**src/rtl/sauria_pkg.sv**
```systemverilog
// Shared encodings for the SAURIA configuration sequencer: command ops,
// FSM states and AXI response codes.
package sauria_pkg;

  typedef enum logic [1:0] {
    OP_WRITE    = 2'b00,
    OP_POLL     = 2'b01,
    OP_WAIT_IRQ = 2'b10,
    OP_RSVD     = 2'b11
  } cmd_op_e;

  typedef enum logic [2:0] {
    ST_IDLE,
    ST_WR_REQ,
    ST_WR_RESP,
    ST_RD_REQ,
    ST_RD_RESP,
    ST_IRQ_WAIT,
    ST_ERR
  } seq_state_e;

  localparam logic [1:0] AXI_RESP_OKAY   = 2'b00;
  localparam logic [1:0] AXI_RESP_SLVERR = 2'b10;
  localparam int         CNT_W           = 16;

endpackage

```
**src/rtl/sauria_cfg_sequencer.sv**
```systemverilog
// Command sequencer issuing AXI4-Lite config writes, bit-mask polls and IRQ
// waits towards the SAURIA subsystem; any failure parks it in a sticky ERR.
module sauria_cfg_sequencer
  import sauria_pkg::*;
#(
  parameter int unsigned TIMEOUT = 1024
) (
  input  logic        i_system_clk,
  input  logic        i_system_rstn,
  input  logic        i_cmd_valid,
  output logic        o_cmd_ready,
  input  logic [1:0]  i_cmd_op,
  input  logic [31:0] i_cmd_addr,
  input  logic [31:0] i_cmd_data,
  input  logic        i_irq,
  output logic [31:0] o_awaddr,
  output logic        o_awvalid,
  input  logic        i_awready,
  output logic [31:0] o_wdata,
  output logic [3:0]  o_wstrb,
  output logic        o_wvalid,
  input  logic        i_wready,
  input  logic [1:0]  i_bresp,
  input  logic        i_bvalid,
  output logic        o_bready,
  output logic [31:0] o_araddr,
  output logic        o_arvalid,
  input  logic        i_arready,
  input  logic [31:0] i_rdata,
  input  logic [1:0]  i_rresp,
  input  logic        i_rvalid,
  output logic        o_rready,
  output logic        o_busy,
  output logic        o_err
);

  localparam logic [CNT_W-1:0] TIMEOUT_CNT = CNT_W'(TIMEOUT);

  seq_state_e       state_q, state_d;
  logic [31:0]      data_q, data_d;
  logic [CNT_W-1:0] cnt_q, cnt_d;
  logic             cmd_ready_q, cmd_ready_d;
  logic             awvalid_q, awvalid_d;
  logic             wvalid_q, wvalid_d;
  logic             bready_q, bready_d;
  logic             arvalid_q, arvalid_d;
  logic             rready_q, rready_d;
  logic [31:0]      awaddr_q, awaddr_d;
  logic [31:0]      wdata_q, wdata_d;
  logic [3:0]       wstrb_q, wstrb_d;
  logic [31:0]      araddr_q, araddr_d;
  logic             busy_q, busy_d;
  logic             err_q, err_d;

  always_comb begin
    state_d   = state_q;
    data_d    = data_q;
    cnt_d     = cnt_q;
    awvalid_d = awvalid_q;
    wvalid_d  = wvalid_q;
    bready_d  = 1'b0;
    arvalid_d = 1'b0;
    rready_d  = 1'b0;
    awaddr_d  = awaddr_q;
    wdata_d   = wdata_q;
    wstrb_d   = wstrb_q;
    araddr_d  = araddr_q;

    case (state_q)
      ST_IDLE: begin
        if (i_cmd_valid && cmd_ready_q) begin
          data_d = i_cmd_data;
          cnt_d  = '0;
          case (cmd_op_e'(i_cmd_op))
            OP_WRITE: begin
              state_d   = ST_WR_REQ;
              awvalid_d = 1'b1;
              wvalid_d  = 1'b1;
              awaddr_d  = i_cmd_addr;
              wdata_d   = i_cmd_data;
              wstrb_d   = 4'hF;
            end
            OP_POLL: begin
              state_d   = ST_RD_REQ;
              arvalid_d = 1'b1;
              araddr_d  = i_cmd_addr;
            end
            OP_WAIT_IRQ: state_d = ST_IRQ_WAIT;
            default:     state_d = ST_ERR;
          endcase
        end
      end

      // AW and W complete independently; B is only accepted once both are done.
      ST_WR_REQ: begin
        if (awvalid_q && i_awready) awvalid_d = 1'b0;
        if (wvalid_q && i_wready)   wvalid_d  = 1'b0;
        if (!awvalid_d && !wvalid_d) begin
          state_d  = ST_WR_RESP;
          bready_d = 1'b1;
        end
      end

      ST_WR_RESP: begin
        bready_d = 1'b1;
        if (i_bvalid) begin
          bready_d = 1'b0;
          state_d  = (i_bresp == AXI_RESP_OKAY) ? ST_IDLE : ST_ERR;
        end
      end

      ST_RD_REQ: begin
        arvalid_d = 1'b1;
        if (i_arready) begin
          arvalid_d = 1'b0;
          rready_d  = 1'b1;
          state_d   = ST_RD_RESP;
        end
      end

      ST_RD_RESP: begin
        rready_d = 1'b1;
        if (i_rvalid) begin
          rready_d = 1'b0;
          if (i_rresp != AXI_RESP_OKAY) begin
            state_d = ST_ERR;
          end else if ((i_rdata & data_q) == data_q) begin
            state_d = ST_IDLE;
          end else begin
            cnt_d = cnt_q + 1'b1;
            if (cnt_d == TIMEOUT_CNT) begin
              state_d = ST_ERR;
            end else begin
              state_d   = ST_RD_REQ;
              arvalid_d = 1'b1;
            end
          end
        end
      end

      ST_IRQ_WAIT: begin
        if (i_irq) begin
          state_d = ST_IDLE;
        end else begin
          cnt_d = cnt_q + 1'b1;
          if (cnt_d == TIMEOUT_CNT) state_d = ST_ERR;
        end
      end

      default: begin
        state_d   = ST_ERR;
        awvalid_d = 1'b0;
        wvalid_d  = 1'b0;
      end
    endcase

    // Status outputs are derived from the next state so they stay registered.
    cmd_ready_d = (state_d == ST_IDLE);
    busy_d      = (state_d != ST_IDLE) && (state_d != ST_ERR);
    err_d       = (state_d == ST_ERR);
  end

  always_ff @(posedge i_system_clk) begin
    if (!i_system_rstn) begin
      state_q     <= ST_IDLE;
      data_q      <= '0;
      cnt_q       <= '0;
      cmd_ready_q <= 1'b0;
      awvalid_q   <= 1'b0;
      wvalid_q    <= 1'b0;
      bready_q    <= 1'b0;
      arvalid_q   <= 1'b0;
      rready_q    <= 1'b0;
      awaddr_q    <= '0;
      wdata_q     <= '0;
      wstrb_q     <= '0;
      araddr_q    <= '0;
      busy_q      <= 1'b0;
      err_q       <= 1'b0;
    end else begin
      state_q     <= state_d;
      data_q      <= data_d;
      cnt_q       <= cnt_d;
      cmd_ready_q <= cmd_ready_d;
      awvalid_q   <= awvalid_d;
      wvalid_q    <= wvalid_d;
      bready_q    <= bready_d;
      arvalid_q   <= arvalid_d;
      rready_q    <= rready_d;
      awaddr_q    <= awaddr_d;
      wdata_q     <= wdata_d;
      wstrb_q     <= wstrb_d;
      araddr_q    <= araddr_d;
      busy_q      <= busy_d;
      err_q       <= err_d;
    end
  end

  assign o_cmd_ready = cmd_ready_q;
  assign o_awaddr    = awaddr_q;
  assign o_awvalid   = awvalid_q;
  assign o_wdata     = wdata_q;
  assign o_wstrb     = wstrb_q;
  assign o_wvalid    = wvalid_q;
  assign o_bready    = bready_q;
  assign o_araddr    = araddr_q;
  assign o_arvalid   = arvalid_q;
  assign o_rready    = rready_q;
  assign o_busy      = busy_q;
  assign o_err       = err_q;

endmodule

```
**config.mk**
```make
export PLATFORM = ihp-sg13g2
export DESIGN_NAME = sauria_cfg_sequencer
export DESIGN_NICKNAME = d
export VERILOG_FILES = /design/src/rtl/sauria_pkg.sv /design/src/rtl/sauria_cfg_sequencer.sv
export SDC_FILE = /design/constraint.sdc
export NUM_CORES = 1
export LEC_CHECK = 0
export BUFFER_PORTS_ARGS = -buffer_cell sg13g2_buf_2
export CAP_MARGIN = 0
export CELL_PAD_IN_SITES_DETAIL_PLACEMENT = 1
export CELL_PAD_IN_SITES_GLOBAL_PLACEMENT = 2
export CORE_MARGIN = 20
export CORE_UTILIZATION = 34
export DETAILED_ROUTE_END_ITERATION = 10
export PLACE_DENSITY_LB_ADDON = 0.1
export SLEW_MARGIN = 20
export SYNTH_ARGS = -nofsm -noshare
export SYNTH_HDL_FRONTEND = slang
export SYNTH_SLANG_ARGS = --single-unit
```
**constraint.sdc**
```tcl
create_clock -name i_system_clk -period 1.55 [get_ports i_system_clk]
set_input_delay 0.0775 -clock i_system_clk [delete_from_list [all_inputs] [get_ports i_system_clk]]
set_output_delay 0.0775 -clock i_system_clk [all_outputs]
set_load 0.05 [all_outputs]
```
-- Word level (Yosys, flattened, before mapping)
Cells that the tools add are included.
- $add $sub $neg: 1
- equal/unequal tests: 17
- mux-type cells: 41
- bitwise gates (word level): 2
- reductions and logical operators: 20
- operator list (cell ; number):
    16-bit 2-to-1 mux ; 5
    16-bit case mux with 3 select lines ; 1
    3-bit 2-to-1 mux ; 11
    32-bit AND ; 1
    32-bit == test ; 1
    3-bit case mux with 6 select lines ; 1
    1-bit 2-to-1 mux ; 17
    16-bit by 1-bit adder with 16-bit output (second input constant) ; 1
    16-bit by 11-bit == test with 1-bit output (second input constant) ; 1
    2-bit inequality test (second input constant) ; 6
    3-bit == test (second input constant) ; 3
    1-bit case mux with 3 select lines ; 3
    3-bit case mux with 3 select lines ; 1
    3-bit AND reduction ; 3
    3-bit by 2-bit == test with 1-bit output (second input constant) ; 2
    3-bit zero test ; 2
    6-bit AND reduction ; 1
    3-bit nonzero test ; 2
    1-bit logical AND ; 5
    2-bit zero test ; 2
    1-bit case mux with 2 select lines ; 2
    4-bit OR reduction ; 1
    3-bit by 1-bit == test with 1-bit output (second input constant) ; 1
    3-bit inequality test (second input constant) ; 1
    6 further kinds ; 7
- register bits after elaboration: 156
- word-level logic and storage cells: 96

-- Longest topological paths before layout
Gate-level depths: netlist (run 1).
- depth in word-level cells: 9
- depth in mapped cells: 11
- gate-level depth less buffers: 7

-- Worst setup path before layout (run 1)
No wires, ideal clock.
- path kind: register to register
- from: register cnt_q[1]
- to: register cnt_q[15]
- library setup time: 122 ps
- arrival time: 1208 ps
- required time: 1428 ps
- slack: 220 ps
- stages on the path, launching flop included: 8
- period minus slack after synthesis: 1330 ps
- cells stage by stage: dfrbpq_1 -> nand4_1 -> nor2_2 -> and4_1 -> nand4_1 -> or2_1 -> or3_1 -> nand3_1
- cells in the longest elaborated chain, start to end: 5
- RTL lines (element ; RTL line ; text):
    start: declaration ; sauria_cfg_sequencer.sv:41 ; logic [CNT_W-1:0] cnt_q, cnt_d;
    start signal: assignment ; sauria_cfg_sequencer.sv:183 ; cnt_q <= cnt_d;
    16-bit by 1-bit adder with 16-bit output * ; sauria_cfg_sequencer.sv:130, sauria_cfg_sequencer.sv:145 ;
    16-bit 2-to-1 mux ; sauria_cfg_sequencer.sv:127 ; end else if ((i_rdata & data_q) == data_q) begin
    16-bit 2-to-1 mux ; sauria_cfg_sequencer.sv:125 ; if (i_rresp != AXI_RESP_OKAY) begin
    16-bit 2-to-1 mux ; sauria_cfg_sequencer.sv:123 ; if (i_rvalid) begin
    16-bit case mux with 3 select lines * ; sauria_cfg_sequencer.sv:69 ; case (state_q)
Mark *: on every way between the ends. The rest lies on a longest branch, timed or not. The select of a mux whose other input is x is not followed.
A chain may end at the register's enable or synchronous reset.

-- Worst setup path after layout (run 1)
- from: register data_q[7]
- to: register cnt_q[4]
- cells in the longest elaborated chain, start to end: 4
- RTL lines (element ; RTL line ; text):
    start: declaration ; sauria_cfg_sequencer.sv:40 ; logic [31:0] data_q, data_d;
    start signal: assignment ; sauria_cfg_sequencer.sv:182 ; data_q <= data_d;
    32-bit AND ; sauria_cfg_sequencer.sv:127 ;
    32-bit == test * ; sauria_cfg_sequencer.sv:127 ;
    2-bit inequality test (no line) * ; -- ;
    6-bit AND reduction (no line) * ; -- ;
Mark *: on every way between the ends. The rest lies on a longest branch, timed or not.

==> metrics.json, run 1 <==
{
  "timing_hold_violations_final": 0,
  "status": "finished with violations",
  "yosys-top-cells-count": "240 x sg13g2_nand2_1, 156 x sg13g2_dfrbpq_1, 137 x sg13g2_a21oi_1",
  "drt_drc_violations_left": 0,
  "drt_iter0_drc": 310,
  "worstSkewPairLatency_ps": 370,
  "n_tap_cell": 0,
  "synth_area_leaders": "sg13g2_dfrbpq_1 57%, sg13g2_nand2_1 13%, sg13g2_a21oi_1 9.3%",
  "effective_utilization_at_floorplan_pct": 35.10,
  "grt_overflow": 0,
  "timing.reg2reg.worst_path_depth": 9,
  "layout.filler_cells": 2646,
  "cts_max_path_buffers": 3,
  "synth_seq_area_share_pct": 56.97,
  "fp-row-count": 51,
  "timing.hold.worst.class": "input port to register",
  "timing.max_cap.violations": 0,
  "worstPathCellList": "nand2b_1 > nand4_1 > nor4_2 > buf_2 > a21oi_2 > o21ai_1 > buf_4 > o21ai_1 > a21o_1",
  "drtAntennaViolNets": 0,
  "core_region_area_mm2": 0.03822,
  "synth_most_common_cell": "sg13g2_nand2_1",
  "slew_viol_final": 0,
  "setup-tns-final_ps": 0,
  "grt_antenna_before_repair": 0,
  "min_from": "i_system_rstn",
  "clock_tree_from_tritoncts": "built",
  "timing.critical_path.buf_inv": 2,
  "first_pass_iters": 4,
  "clk_pin_slew_ps": 30,
  "grt_first_pass_wirelength_um": 56310,
  "clock-sinks": 156,
  "post_layout_nets": 1466,
  "vdd.ir_drop.worst_v": 0.01382,
  "rrSetupSlack_ps": 100,
  "setup_ws_ps": 96.86,
  "finalCritPeriodShare_pct": 93.75,
  "area.growth.synth_to_final_pct": 45.11,
  "die_width_um": 238.6,
  "cpMostUsedCell": "sg13g2_o21ai_1",
  "rsz0062_at_grt": "yes",
  "floorplan.die.height_um": 238.6,
  "placed_area_mm2": 0.01676,
  "port_buffers": 218,
  "number_of_global_route_vias_before_repair": 7872,
  "routed-via-count": 6947,
  "worst_r2r_startpoint": "data_q[7]$_SDFFE_PN0P_",
  "timing.fmax_mhz": 688.2,
  "min_to": "cnt_q[11]$_SDFFE_PN0P_",
  "yosysWarnings": 1,
  "cts_htree_levels": 5,
  "data_arrival_time_of_the_critical_path_ps": 1710,
  "report.final.setup_viol": 0,
  "synth.largest_area_cell": "sg13g2_dfrbpq_1",
  "tritoncts.num_buffers": 49,
  "gp_congestion": 0.5702,
  "clock_tree_skew_after_final_layout_ps": 4.349,
  "synth_seq_cells": 156,
  "num_io_pins": 219,
  "timing.critical_path.to_type": "register",
  "rr_endpoint": "cnt_q[4]$_SDFFE_PN0P_",
  "total_global_routing_track_utilization_pct": 8.642,
  "postSynthCellCount": 825,
  "relSlewSlack_pct": 89.67,
  "avgSynthCellArea_um2": 16.26,
  "synthFlopType": "sg13g2_dfrbpq_1",
  "critical_path.startpoint_type": "register",
  "totalWireLength_um": 37080,
  "design_power_total_mw": 12.00,
  "yosysTopAreaCellShare_pct": 56.97,
  "post_route_cells_drive_above_1_share_pct": 22.48,
  "slowest_stage": "sg13g2_nand4_1",
  "via_count_normalized_by_instance_count": 5.119,
  "place_ws_ps": 5.439,
  "pwr_density_cell_mw_per_mm2": 616.5,
  "critical_path.top_delay_family": "simple AND/OR/NAND/NOR gates",
  "average_wire_per_cell_in_the_routed_design_um": 27.32,
  "worstPathMaxFanout": 8,
  "place_hpwl_um": 29120,
  "worst-slew-pin-transition_ps": 259.0,
  "syn_area_mm2": 0.01341,
  "layout.cell_area.non_filler_mm2": 0.01946,
  "p_leak_nw": 1169,
  "clock_tree.root_cell": "sg13g2_buf_8",
  "count_of_cell_types_in_the_netlist": 32,
  "fin_util_pct": 50.93,
  "worstSetupPathType": "register to register",
  "layout_min_cycle_time_ps": 1453,
  "fanout_violations": 1,
  "critical_path_required_ps": 1800,
  "floorplan.die_area_mm2": 0.05694,
  "grt_start_max_net_pins": 17,
  "antenna-diode-count": 0,
  "critPathMaxStageDelay_ps": 250,
  "min_delay_path_depth": 5,
  "failed_checks": "max-fanout violations"
}
layer usage:
layer / wire length (um) / vias to the layer above / global-route usage, %
Metal5: 14 / - / 0
Metal1: - / 3761 / -
Metal4: 305 / 2 / 0
Metal2: 19610 / 3131 / 20.72
Metal3: 17150 / 53 / 14.47
cells by family after synthesis:
kind of cell	count (synthesis)	synth area share [%]
and+or+nand+nor	409	25.19
AOI/OAI and AO/OA	180	12.69
DFF	156	56.97
buffers and inverters	76	4.721
muxes	2	0.2705
xor gates and xnor gates	1	0.1082
other	1	0.05411
worst max-delay path by stage:
stage                                       start                  endpoint  slack, ps  cells after the start
after floorplan             cnt_q[1]$_SDFFE_PN0P_    cnt_q[15]$_SDFFE_PN0P_        220                      7
after global placement     data_q[2]$_SDFFE_PN0P_     cnt_q[4]$_SDFFE_PN0P_         40                      8
after detailed placement   data_q[2]$_SDFFE_PN0P_     cnt_q[1]$_SDFFE_PN0P_          5                      8
after CTS                 data_q[21]$_SDFFE_PN0P_     cnt_q[1]$_SDFFE_PN0P_          8                      9
after global routing        state_q[1]$_SDFF_PN0_  o_wdata[15]$_SDFFE_PN0P_        -30                      8
final                      data_q[7]$_SDFFE_PN0P_     cnt_q[4]$_SDFFE_PN0P_        100                      9
what timing repair did:
item | CTS | global route
endpoints found under the setup margin | 1 | 51
hold buffers | 68 | 0
pin swaps | 1 | 6
endpoints found under the hold margin | 131 | 0
gates cloned | 0 | 0
setup buffers | 0 | 4
resized for setup | 0 | 6
report_power, final:
part | internal, mW | switching (mW)
Sequential | 5.83 | 0.0949
Clock | 3.07 | 1.41
Combinational | 0.625 | 0.971
Total | 9.52 | 2.48
sequential cells by signal, summed over array words and instances (netlist names), 3 cells and up:
| name | cells |
|---|---|
| state_q | 3 |
| o_awaddr | 32 |
| cnt_q | 16 |
| o_wdata | 32 |
| o_araddr | 32 |
| data_q | 32 |
per-stage QoR:
step | instances | hold slack, ps
finish | 1357 | 22.66
global route | 1357 | 36.06
CTS | 1353 | 9.572
detailed placement | 1232 | 260.7
global placement | 1232 | 256.6
floorplan | 980 | 183.3
cell usage in the layout, fill, tap and decap left out, types with 2 or more instances in the layout:
cell type               n
sg13g2_buf_1           69
sg13g2_and2_1          10
sg13g2_buf_4            8
sg13g2_nor3_2           3
sg13g2_nor4_2           2
sg13g2_nor2_1          13
sg13g2_a22oi_1          4
sg13g2_a221oi_1         2
sg13g2_a21oi_2          2
sg13g2_a21oi_1        137
sg13g2_tiehi          156
sg13g2_o21ai_1         24
sg13g2_buf_2          236
sg13g2_a21o_1          11
sg13g2_dfrbpq_1       156
sg13g2_nor2b_1          6
sg13g2_dlygate4sd3_1   68
sg13g2_nor4_1           2
sg13g2_nand4_1         18
sg13g2_buf_8           36
sg13g2_nand2_1        240
sg13g2_or3_1            5
sg13g2_and4_1           2
sg13g2_nand2b_1        71
sg13g2_nor3_1           7
sg13g2_nand3_1         18
sg13g2_mux2_1           2
sg13g2_buf_16          16
sg13g2_or2_1            5
sg13g2_nand3b_1         5
sg13g2_inv_1           20
worst min-delay path, stage by stage:
cell,delay (ps)
sg13g2_buf_2,70
sg13g2_nand2_1,60
sg13g2_nor2_1,40
sg13g2_a21oi_1,50
sg13g2_o21ai_1,60
final cells by class:
| cell class | instances | area (um2) | share of cell area [%] |
|---|---|---|---|
| inverters | 16 | 87.09 | 0.4474 |
| clock inverters | 4 | 21.77 | 0.1119 |
| flip-flops and latches | 156 | 7642 | 39.26 |
| tie cells | 156 | 1132 | 5.817 |
| multi-input cells | 592 | 5138 | 26.40 |
| clock buffers | 49 | 1504 | 7.727 |
| repair buffers | 384 | 3939 | 20.24 |
Note: power is estimated with default switching activity, not from simulation.
==> inputs of run 2 (changes only) <==
Settings changed: ABC_AREA set to 1, CORE_ASPECT_RATIO set to 1.5, CORE_UTILIZATION 34 to 33.
==> metrics.json, run 2 <==
{
  "multi_input_logic_area_mm2": 0.004264,
  "min_delay_path_depth": 4,
  "compound_gate_fraction_of_synth_area_pct": 21.07,
  "clk_pin_slew_ps": 30,
  "post_route_cells_drive_above_1_share_pct": 24.07,
  "n_tap_cell": 0,
  "floorplan.die_area_mm2": 0.05748,
  "clock_tree_skew_after_final_layout_ps": 5.321,
  "tritoncts.num_buffers": 49,
  "worstSetupPathType": "register to register",
  "layout.filler_cells": 2710,
  "switching_share_pct": 22.68,
  "timing.fmax_mhz": 629.0,
  "via_count_normalized_by_instance_count": 4.901,
  "core_region_area_mm2": 0.03864,
  "grt_start_max_net_pins": 17,
  "final_cell_mix": "234 x sg13g2_buf_2, 164 x sg13g2_inv_1, 156 x sg13g2_tiehi",
  "gp_congestion": 0.5666,
  "cts_htree_levels": 5,
  "yosysWarnings": 1,
  "antenna-diode-count": 0,
  "drt_iter0_drc": 209,
  "power.internal_mw": 10.04,
  "clock-sinks": 156,
  "layout_min_cycle_time_ps": 1590,
  "yosysTopAreaCellShare_pct": 58.45,
  "timing.max_cap.violations": 0,
  "drt_drc_violations_left": 0,
  "total_switching_power_mw": 2.945,
  "worstSkewPairLatency_ps": 370,
  "port_buffers": 218,
  "worst-slew-pin-transition_ps": 345.2,
  "place_hpwl_um": 27940,
  "vdd.ir_drop.worst_v": 0.009103,
  "synth_seq_area_share_pct": 58.45,
  "status": "finished with violations",
  "die_width_um": 202.5,
  "grt_first_pass_wirelength_um": 51900,
  "count_of_cell_types_in_the_netlist": 26,
  "clock_tree.root_cell": "sg13g2_buf_8",
  "rsz0062_at_grt": "yes",
  "pwr_density_cell_mw_per_mm2": 654.5,
  "floorplan.die.height_um": 283.8,
  "avgSynthCellArea_um2": 15.64,
  "drtAntennaViolNets": 0,
  "post_synth_mux_area_share_pct": 0,
  "synth_area_leaders": "sg13g2_dfrbpq_1 58%, sg13g2_a21oi_1 11%, sg13g2_o21ai_1 9.5%",
  "area.growth.synth_to_final_pct": 51.71,
  "slew_viol_final": 0,
  "postSynthCellCount": 836,
  "num_io_pins": 219,
  "comb_power_share_pct": 17.3,
  "critical_path.startpoint_type": "register",
  "slowest_stage": "sg13g2_dfrbpq_1",
  "critical_path.top_delay_family": "simple AND/OR/NAND/NOR gates",
  "total_global_routing_track_utilization_pct": 7.978,
  "critPathMaxStageDelay_ps": 180,
  "timing.hold.worst.class": "input port to register",
  "synth_seq_cells": 156,
  "timing_hold_violations_final": 0,
  "fanout_violations": 1,
  "worstPathMaxFanout": 5,
  "routed-wl-metal3_um": 15000,
  "timing.reg2reg.worst_path_depth": 12,
  "p_seq_share_pct": 48.4,
  "finalCritPeriodShare_pct": 102.6,
  "grt_antenna_before_repair": 0,
  "wl_metal2_um": 19470,
  "p_leak_nw": 1173,
  "routed-via-count": 6964,
  "cts_max_path_buffers": 3,
  "syn_area_mm2": 0.01308,
  "design_power_total_mw": 12.98,
  "data_arrival_time_of_the_critical_path_ps": 1830,
  "timing.critical_path.depth": 12,
  "largest_family_of_logic_cells_by_synthesized_area": "compound AO/OA/AOI/OAI gates",
  "synthXorXnorAreaFrac_pct": 0.5550,
  "first_pass_iters": 5,
  "failed_checks": "max-fanout violations, negative setup slack",
  "report.final.setup_viol": 3,
  "relSlewSlack_pct": 86.23,
  "timing.critical_path.to_type": "register",
  "synthFlopType": "sg13g2_dfrbpq_1",
  "worstPathCellList": "nand2_2 > nor3_2 > buf_8 > nand3_1 > xnor2_1 > nor2_2 > nand3_1 > nor2_2 > nand2_2 > nand3b_1 > nand3_1 > nor3_1",
  "count_of_placed_standard_cells_in_the_final_layout_fillers_left_out": 1421,
  "effective_utilization_at_floorplan_pct": 33.85,
  "timing.critical_path.buf_inv": 1,
  "fp-row-count": 63,
  "cpMostUsedCell": "sg13g2_nand3_1",
  "topmost_layer_with_routed_signal_wires": "Metal5",
  "rrSetupSlack_ps": -40,
  "yosys-top-cells-count": "168 x sg13g2_inv_1, 156 x sg13g2_dfrbpq_1, 152 x sg13g2_a21oi_1",
  "metal4_wirelength_um": 406,
  "synth_most_common_cell": "sg13g2_inv_1",
  "dpl.cell_count": 1287,
  "grt_overflow": 0,
  "average_wire_per_cell_in_the_routed_design_um": 24.56,
  "number_of_global_route_vias_before_repair": 7509,
  "totalWireLength_um": 34890,
  "mostFrequentLayoutCell": "sg13g2_buf_2",
  "critical_path_required_ps": 1790,
  "synth.largest_area_cell": "sg13g2_dfrbpq_1",
  "setup_ws_ps": -39.80,
  "p_clk_share_pct": 34.3,
  "clock_tree_from_tritoncts": "built",
  "synth_simple_gate_area_share_pct": 9.991,
  "final-seq-area_mm2": 0.007651,
  "post_layout_nets": 1530
}
-- run 2: changes by cell type in the layout (fill, tap and decap cells not counted), moves of 14 or more --
cell,delta
sg13g2_o21ai_1,+113
sg13g2_nand4_1,-14
sg13g2_nand2b_1,-55
sg13g2_buf_1,+44
sg13g2_inv_1,+144
sg13g2_nand2_1,-210
sg13g2_nor2_1,+21
-- run 2: path summary, 6_finish.rpt --
| kind | start | to |
|---|---|---|
| max | cnt_q[0]$_SDFFE_PN0P_ | o_cmd_ready$_SDFF_PN0_ |
| max reg2reg | cnt_q[0]$_SDFFE_PN0P_ | o_cmd_ready$_SDFF_PN0_ |
| min reg2reg | o_wdata[26]$_SDFFE_PN0P_ | o_wdata[26]$_SDFFE_PN0P_ |
| min | i_irq | state_q[1]$_SDFF_PN0_ |
-- run 2: tightest hold or removal path: stages --
cell and delay [ps]:
sg13g2_buf_2 60, sg13g2_nor3_1 90, sg13g2_a21oi_2 90, sg13g2_nor2_1 30
-- run 2: cells by family after synthesis --
| group | Yosys count |
|---|---|
| buffers and inverters | 219 |
| AO/OA/AOI/OAI | 301 |
| XOR/XNOR | 5 |
| other | 1 |
| flip-flops | 156 |
| AND/OR/NAND/NOR | 154 |
-- run 2: repair_timing --
item                                    in CTS  in global routing
hold buffers                                68                  0
endpoints found under the setup margin      19                 36
pin swaps                                    9                 16
endpoints found under the hold margin      130                  0
resized for setup                            6                 39
setup buffers                                3                 10
-- run 2: area by class of cell --
cell class	count	area share (%)
clock buffer	49	7.582
clock inverter	4	0.1097
inverter	168	4.683
multi-input combinational	460	21.49
sequential	156	38.57
tie	156	5.707
timing repair buffer	428	21.86
-- run 2: power groups by stage --
stage / combinational (mW) / clock, mW / sequential [mW]
global placement: 1.97 / 0 / 6.32
CTS: 2.13 / 4.54 / 6.28
floorplan: 0.836 / 0 / 6.68
detailed placement: 1.99 / 0 / 6.33
global route: 2.47 / 4.72 / 6.31
finish: 2.25 / 4.45 / 6.28
-- run 2: per-stage QoR --
step | hold slack, ps | util, % | setup TNS [ps] | worst slack [ps] | instance area (um2)
6_report | 16.89 | 51.35 | -85.45 | -39.80 | 19840
5_1_grt | 2.360 | 51.35 | -935.9 | -166.0 | 19840
4_1_cts | 4.208 | 50.70 | -216.0 | -77.65 | 19590
3_5_place_dp | 255.9 | 43.74 | -415.8 | -55.47 | 16900
3_3_place_gp | 253.9 | 43.72 | -41.08 | -20.89 | 16890
2_1_floorplan | 177.0 | - | 0 | 87.17 | 14200
-- run 2: per-layer routing --
metal / vias to the layer above / track usage (%)
Metal1: 3851 / -
Metal2: 3058 / 20.52
Metal3: 53 / 12.30
Metal4: 2 / 0
Metal5: - / 0
==> inputs of run 3 (changes only) <==
Settings changed: REMOVE_ABC_BUFFERS set to 1.
==> metrics.json, run 3 (synthesis results as in run 2) <==
{
  "mostFrequentLayoutCell": "sg13g2_buf_2",
  "drtAntennaViolNets": 0,
  "worstPathCellList": "inv_1 > nor3_2 > nand4_1 > buf_2 > nor2_2 > xnor2_1 > nand2_1 > nor2_2 > nand2_2 > nand3b_1 > nand3_1 > nor2_1 > nor2_1",
  "worstSkewPairLatency_ps": 380,
  "fp-row-count": 63,
  "clock_tree_from_tritoncts": "built",
  "port_buffers": 218,
  "timing.critical_path.to_type": "register",
  "drt_iter0_drc": 204,
  "min_to": "o_wvalid$_SDFFE_PN0P_",
  "pwr_density_cell_mw_per_mm2": 655.4,
  "rr_endpoint": "o_busy$_SDFF_PN0_",
  "worst-slew-pin-transition_ps": 309.1,
  "rsz0062_at_grt": "yes",
  "effective_utilization_at_floorplan_pct": 33.85,
  "timing_hold_violations_final": 0,
  "worstPathMaxFanout": 5,
  "min_from": "i_wready",
  "clock_tree.root_cell": "sg13g2_buf_8",
  "fanout_violations": 1,
  "number_of_global_route_vias_before_repair": 7727,
  "status": "finished with violations",
  "antenna-diode-count": 0,
  "grt_overflow": 0,
  "drt_drc_violations_left": 0,
  "floorplan.die.height_um": 283.8,
  "grt_antenna_before_repair": 0,
  "rrSetupSlack_ps": -50,
  "first_pass_iters": 4,
  "average_wire_per_cell_in_the_routed_design_um": 24.20,
  "routed-via-count": 6908,
  "clock_tree_skew_after_final_layout_ps": 4.913,
  "post_layout_nets": 1529,
  "via_count_normalized_by_instance_count": 4.865,
  "slew_viol_final": 0,
  "place_hpwl_um": 27400,
  "final_cell_mix": "235 x sg13g2_buf_2, 168 x sg13g2_inv_1, 156 x sg13g2_tiehi",
  "n_tap_cell": 0,
  "critPathMaxStageDelay_ps": 180,
  "cts_htree_levels": 5,
  "totalWireLength_um": 34360,
  "min_delay_path_depth": 6,
  "worst_r2r_startpoint": "cnt_q[3]$_SDFFE_PN0P_",
  "layout_min_cycle_time_ps": 1601,
  "slowest_stage": "sg13g2_dfrbpq_1",
  "timing.reg2reg.worst_path_depth": 13,
  "area.growth.synth_to_final_pct": 50.89,
  "die_width_um": 202.5,
  "critical_path.top_delay_family": "simple AND/OR/NAND/NOR gates",
  "setup_ws_ps": -50.98,
  "clock-sinks": 156,
  "finalCritPeriodShare_pct": 103.3,
  "post_route_cells_drive_above_1_share_pct": 23.45,
  "vdd.ir_drop.worst_v": 0.007696,
  "num_io_pins": 219,
  "floorplan.die_area_mm2": 0.05748,
  "cts_max_path_buffers": 3,
  "layout.filler_cells": 2717,
  "report.final.setup_viol": 4,
  "worstSetupPathType": "register to register",
  "total_global_routing_track_utilization_pct": 8.040,
  "relSlewSlack_pct": 87.67,
  "dpl.cell_count": 1285,
  "timing.max_cap.violations": 0,
  "critical_path.startpoint_type": "register",
  "count_of_placed_standard_cells_in_the_final_layout_fillers_left_out": 1420,
  "setup-tns-final_ps": -146.2,
  "gp_congestion": 0.5522,
  "timing.hold.worst.class": "input port to register",
  "grt_start_max_net_pins": 17,
  "timing.fmax_mhz": 624.6,
  "tritoncts.num_buffers": 49,
  "data_arrival_time_of_the_critical_path_ps": 1860,
  "critical_path_required_ps": 1810,
  "core_region_area_mm2": 0.03864,
  "timing.critical_path.buf_inv": 2,
  "clk_pin_slew_ps": 30,
  "grt_first_pass_wirelength_um": 52310,
  "p_leak_nw": 1180,
  "failed_checks": "max-fanout violations, negative setup slack"
}
==> run 3: repair_timing <==
item,CTS,global route
hold buffers,68,0
pin swaps,10,17
endpoints found under the hold margin,130,0
setup buffers,6,8
resized for setup,10,28
endpoints found under the setup margin,19,48
==> run 3: area by class of cell <==
type                            count  area (um2)  share of cell area (%)
Sequential cell                   156        7648                   38.76
Timing Repair Buffer              427        4258                   21.58
Multi-Input combinational cell    460        4246                   21.52
Clock buffer                       49        1504                   7.623
Tie cell                          156        1132                   5.738
Inverter                          168       921.7                   4.671
Clock inverter                      4       21.77                  0.1103
==> run 3: layer usage <==
metal | share of wire [%] | wire length [um] | up-vias | track usage [%]
Metal5 | 0.0087 | 3 | - | 0
Metal4 | 1.4 | 476 | 2 | 0
Metal3 | 42 | 14520 | 51 | 12.31
Metal2 | 56 | 19370 | 3002 | 20.79
Metal1 | - | - | 3853 | -
==> run 3: per-stage QoR <==
| stage | setup WS, ps | power (mW) | utilization (%) | instance area (um2) | hold slack (ps) |
|---|---|---|---|---|---|
| 6_report | -50.98 | 12.93 | 51.07 | 19730 | 40.74 |
| 5_1_grt | -210.0 | 13.46 | 51.07 | 19730 | 39.83 |
| 4_1_cts | -46.31 | 12.98 | 50.70 | 19590 | 16.04 |
| 3_5_place_dp | -76.29 | 8.346 | 43.60 | 16840 | 254.1 |
| 3_3_place_gp | -38.92 | 8.319 | 43.58 | 16840 | 252.2 |
| 2_1_floorplan | -1325 | 7.465 | - | 13820 | 164.6 |
==> run 3: worst max-delay path by stage <==
stage	start	to	slack (ps)	depth (start not counted)
floorplan	o_cmd_ready$_SDFF_PN0_	o_araddr[0]$_SDFFE_PN0P_	-1330	7
global placement	cnt_q[1]$_SDFFE_PN0P_	o_busy$_SDFF_PN0_	-40	12
detailed placement	cnt_q[1]$_SDFFE_PN0P_	o_busy$_SDFF_PN0_	-80	12
CTS	cnt_q[1]$_SDFFE_PN0P_	o_busy$_SDFF_PN0_	-50	14
global route	cnt_q[1]$_SDFFE_PN0P_	o_busy$_SDFF_PN0_	-210	13
finish	cnt_q[3]$_SDFFE_PN0P_	o_busy$_SDFF_PN0_	-50	13
==> run 3: where the power goes <==
group          switching (mW)  internal, mW
Sequential              0.160          6.12
Combinational            1.38         0.815
Clock                    1.38          3.07
==> run 3: worst min-delay path: cells and delay by family <==
kind | cells | cell delay, ps
simple gates | 2 | 90
compound gates | 2 | 120
buf+inv | 2 | 90
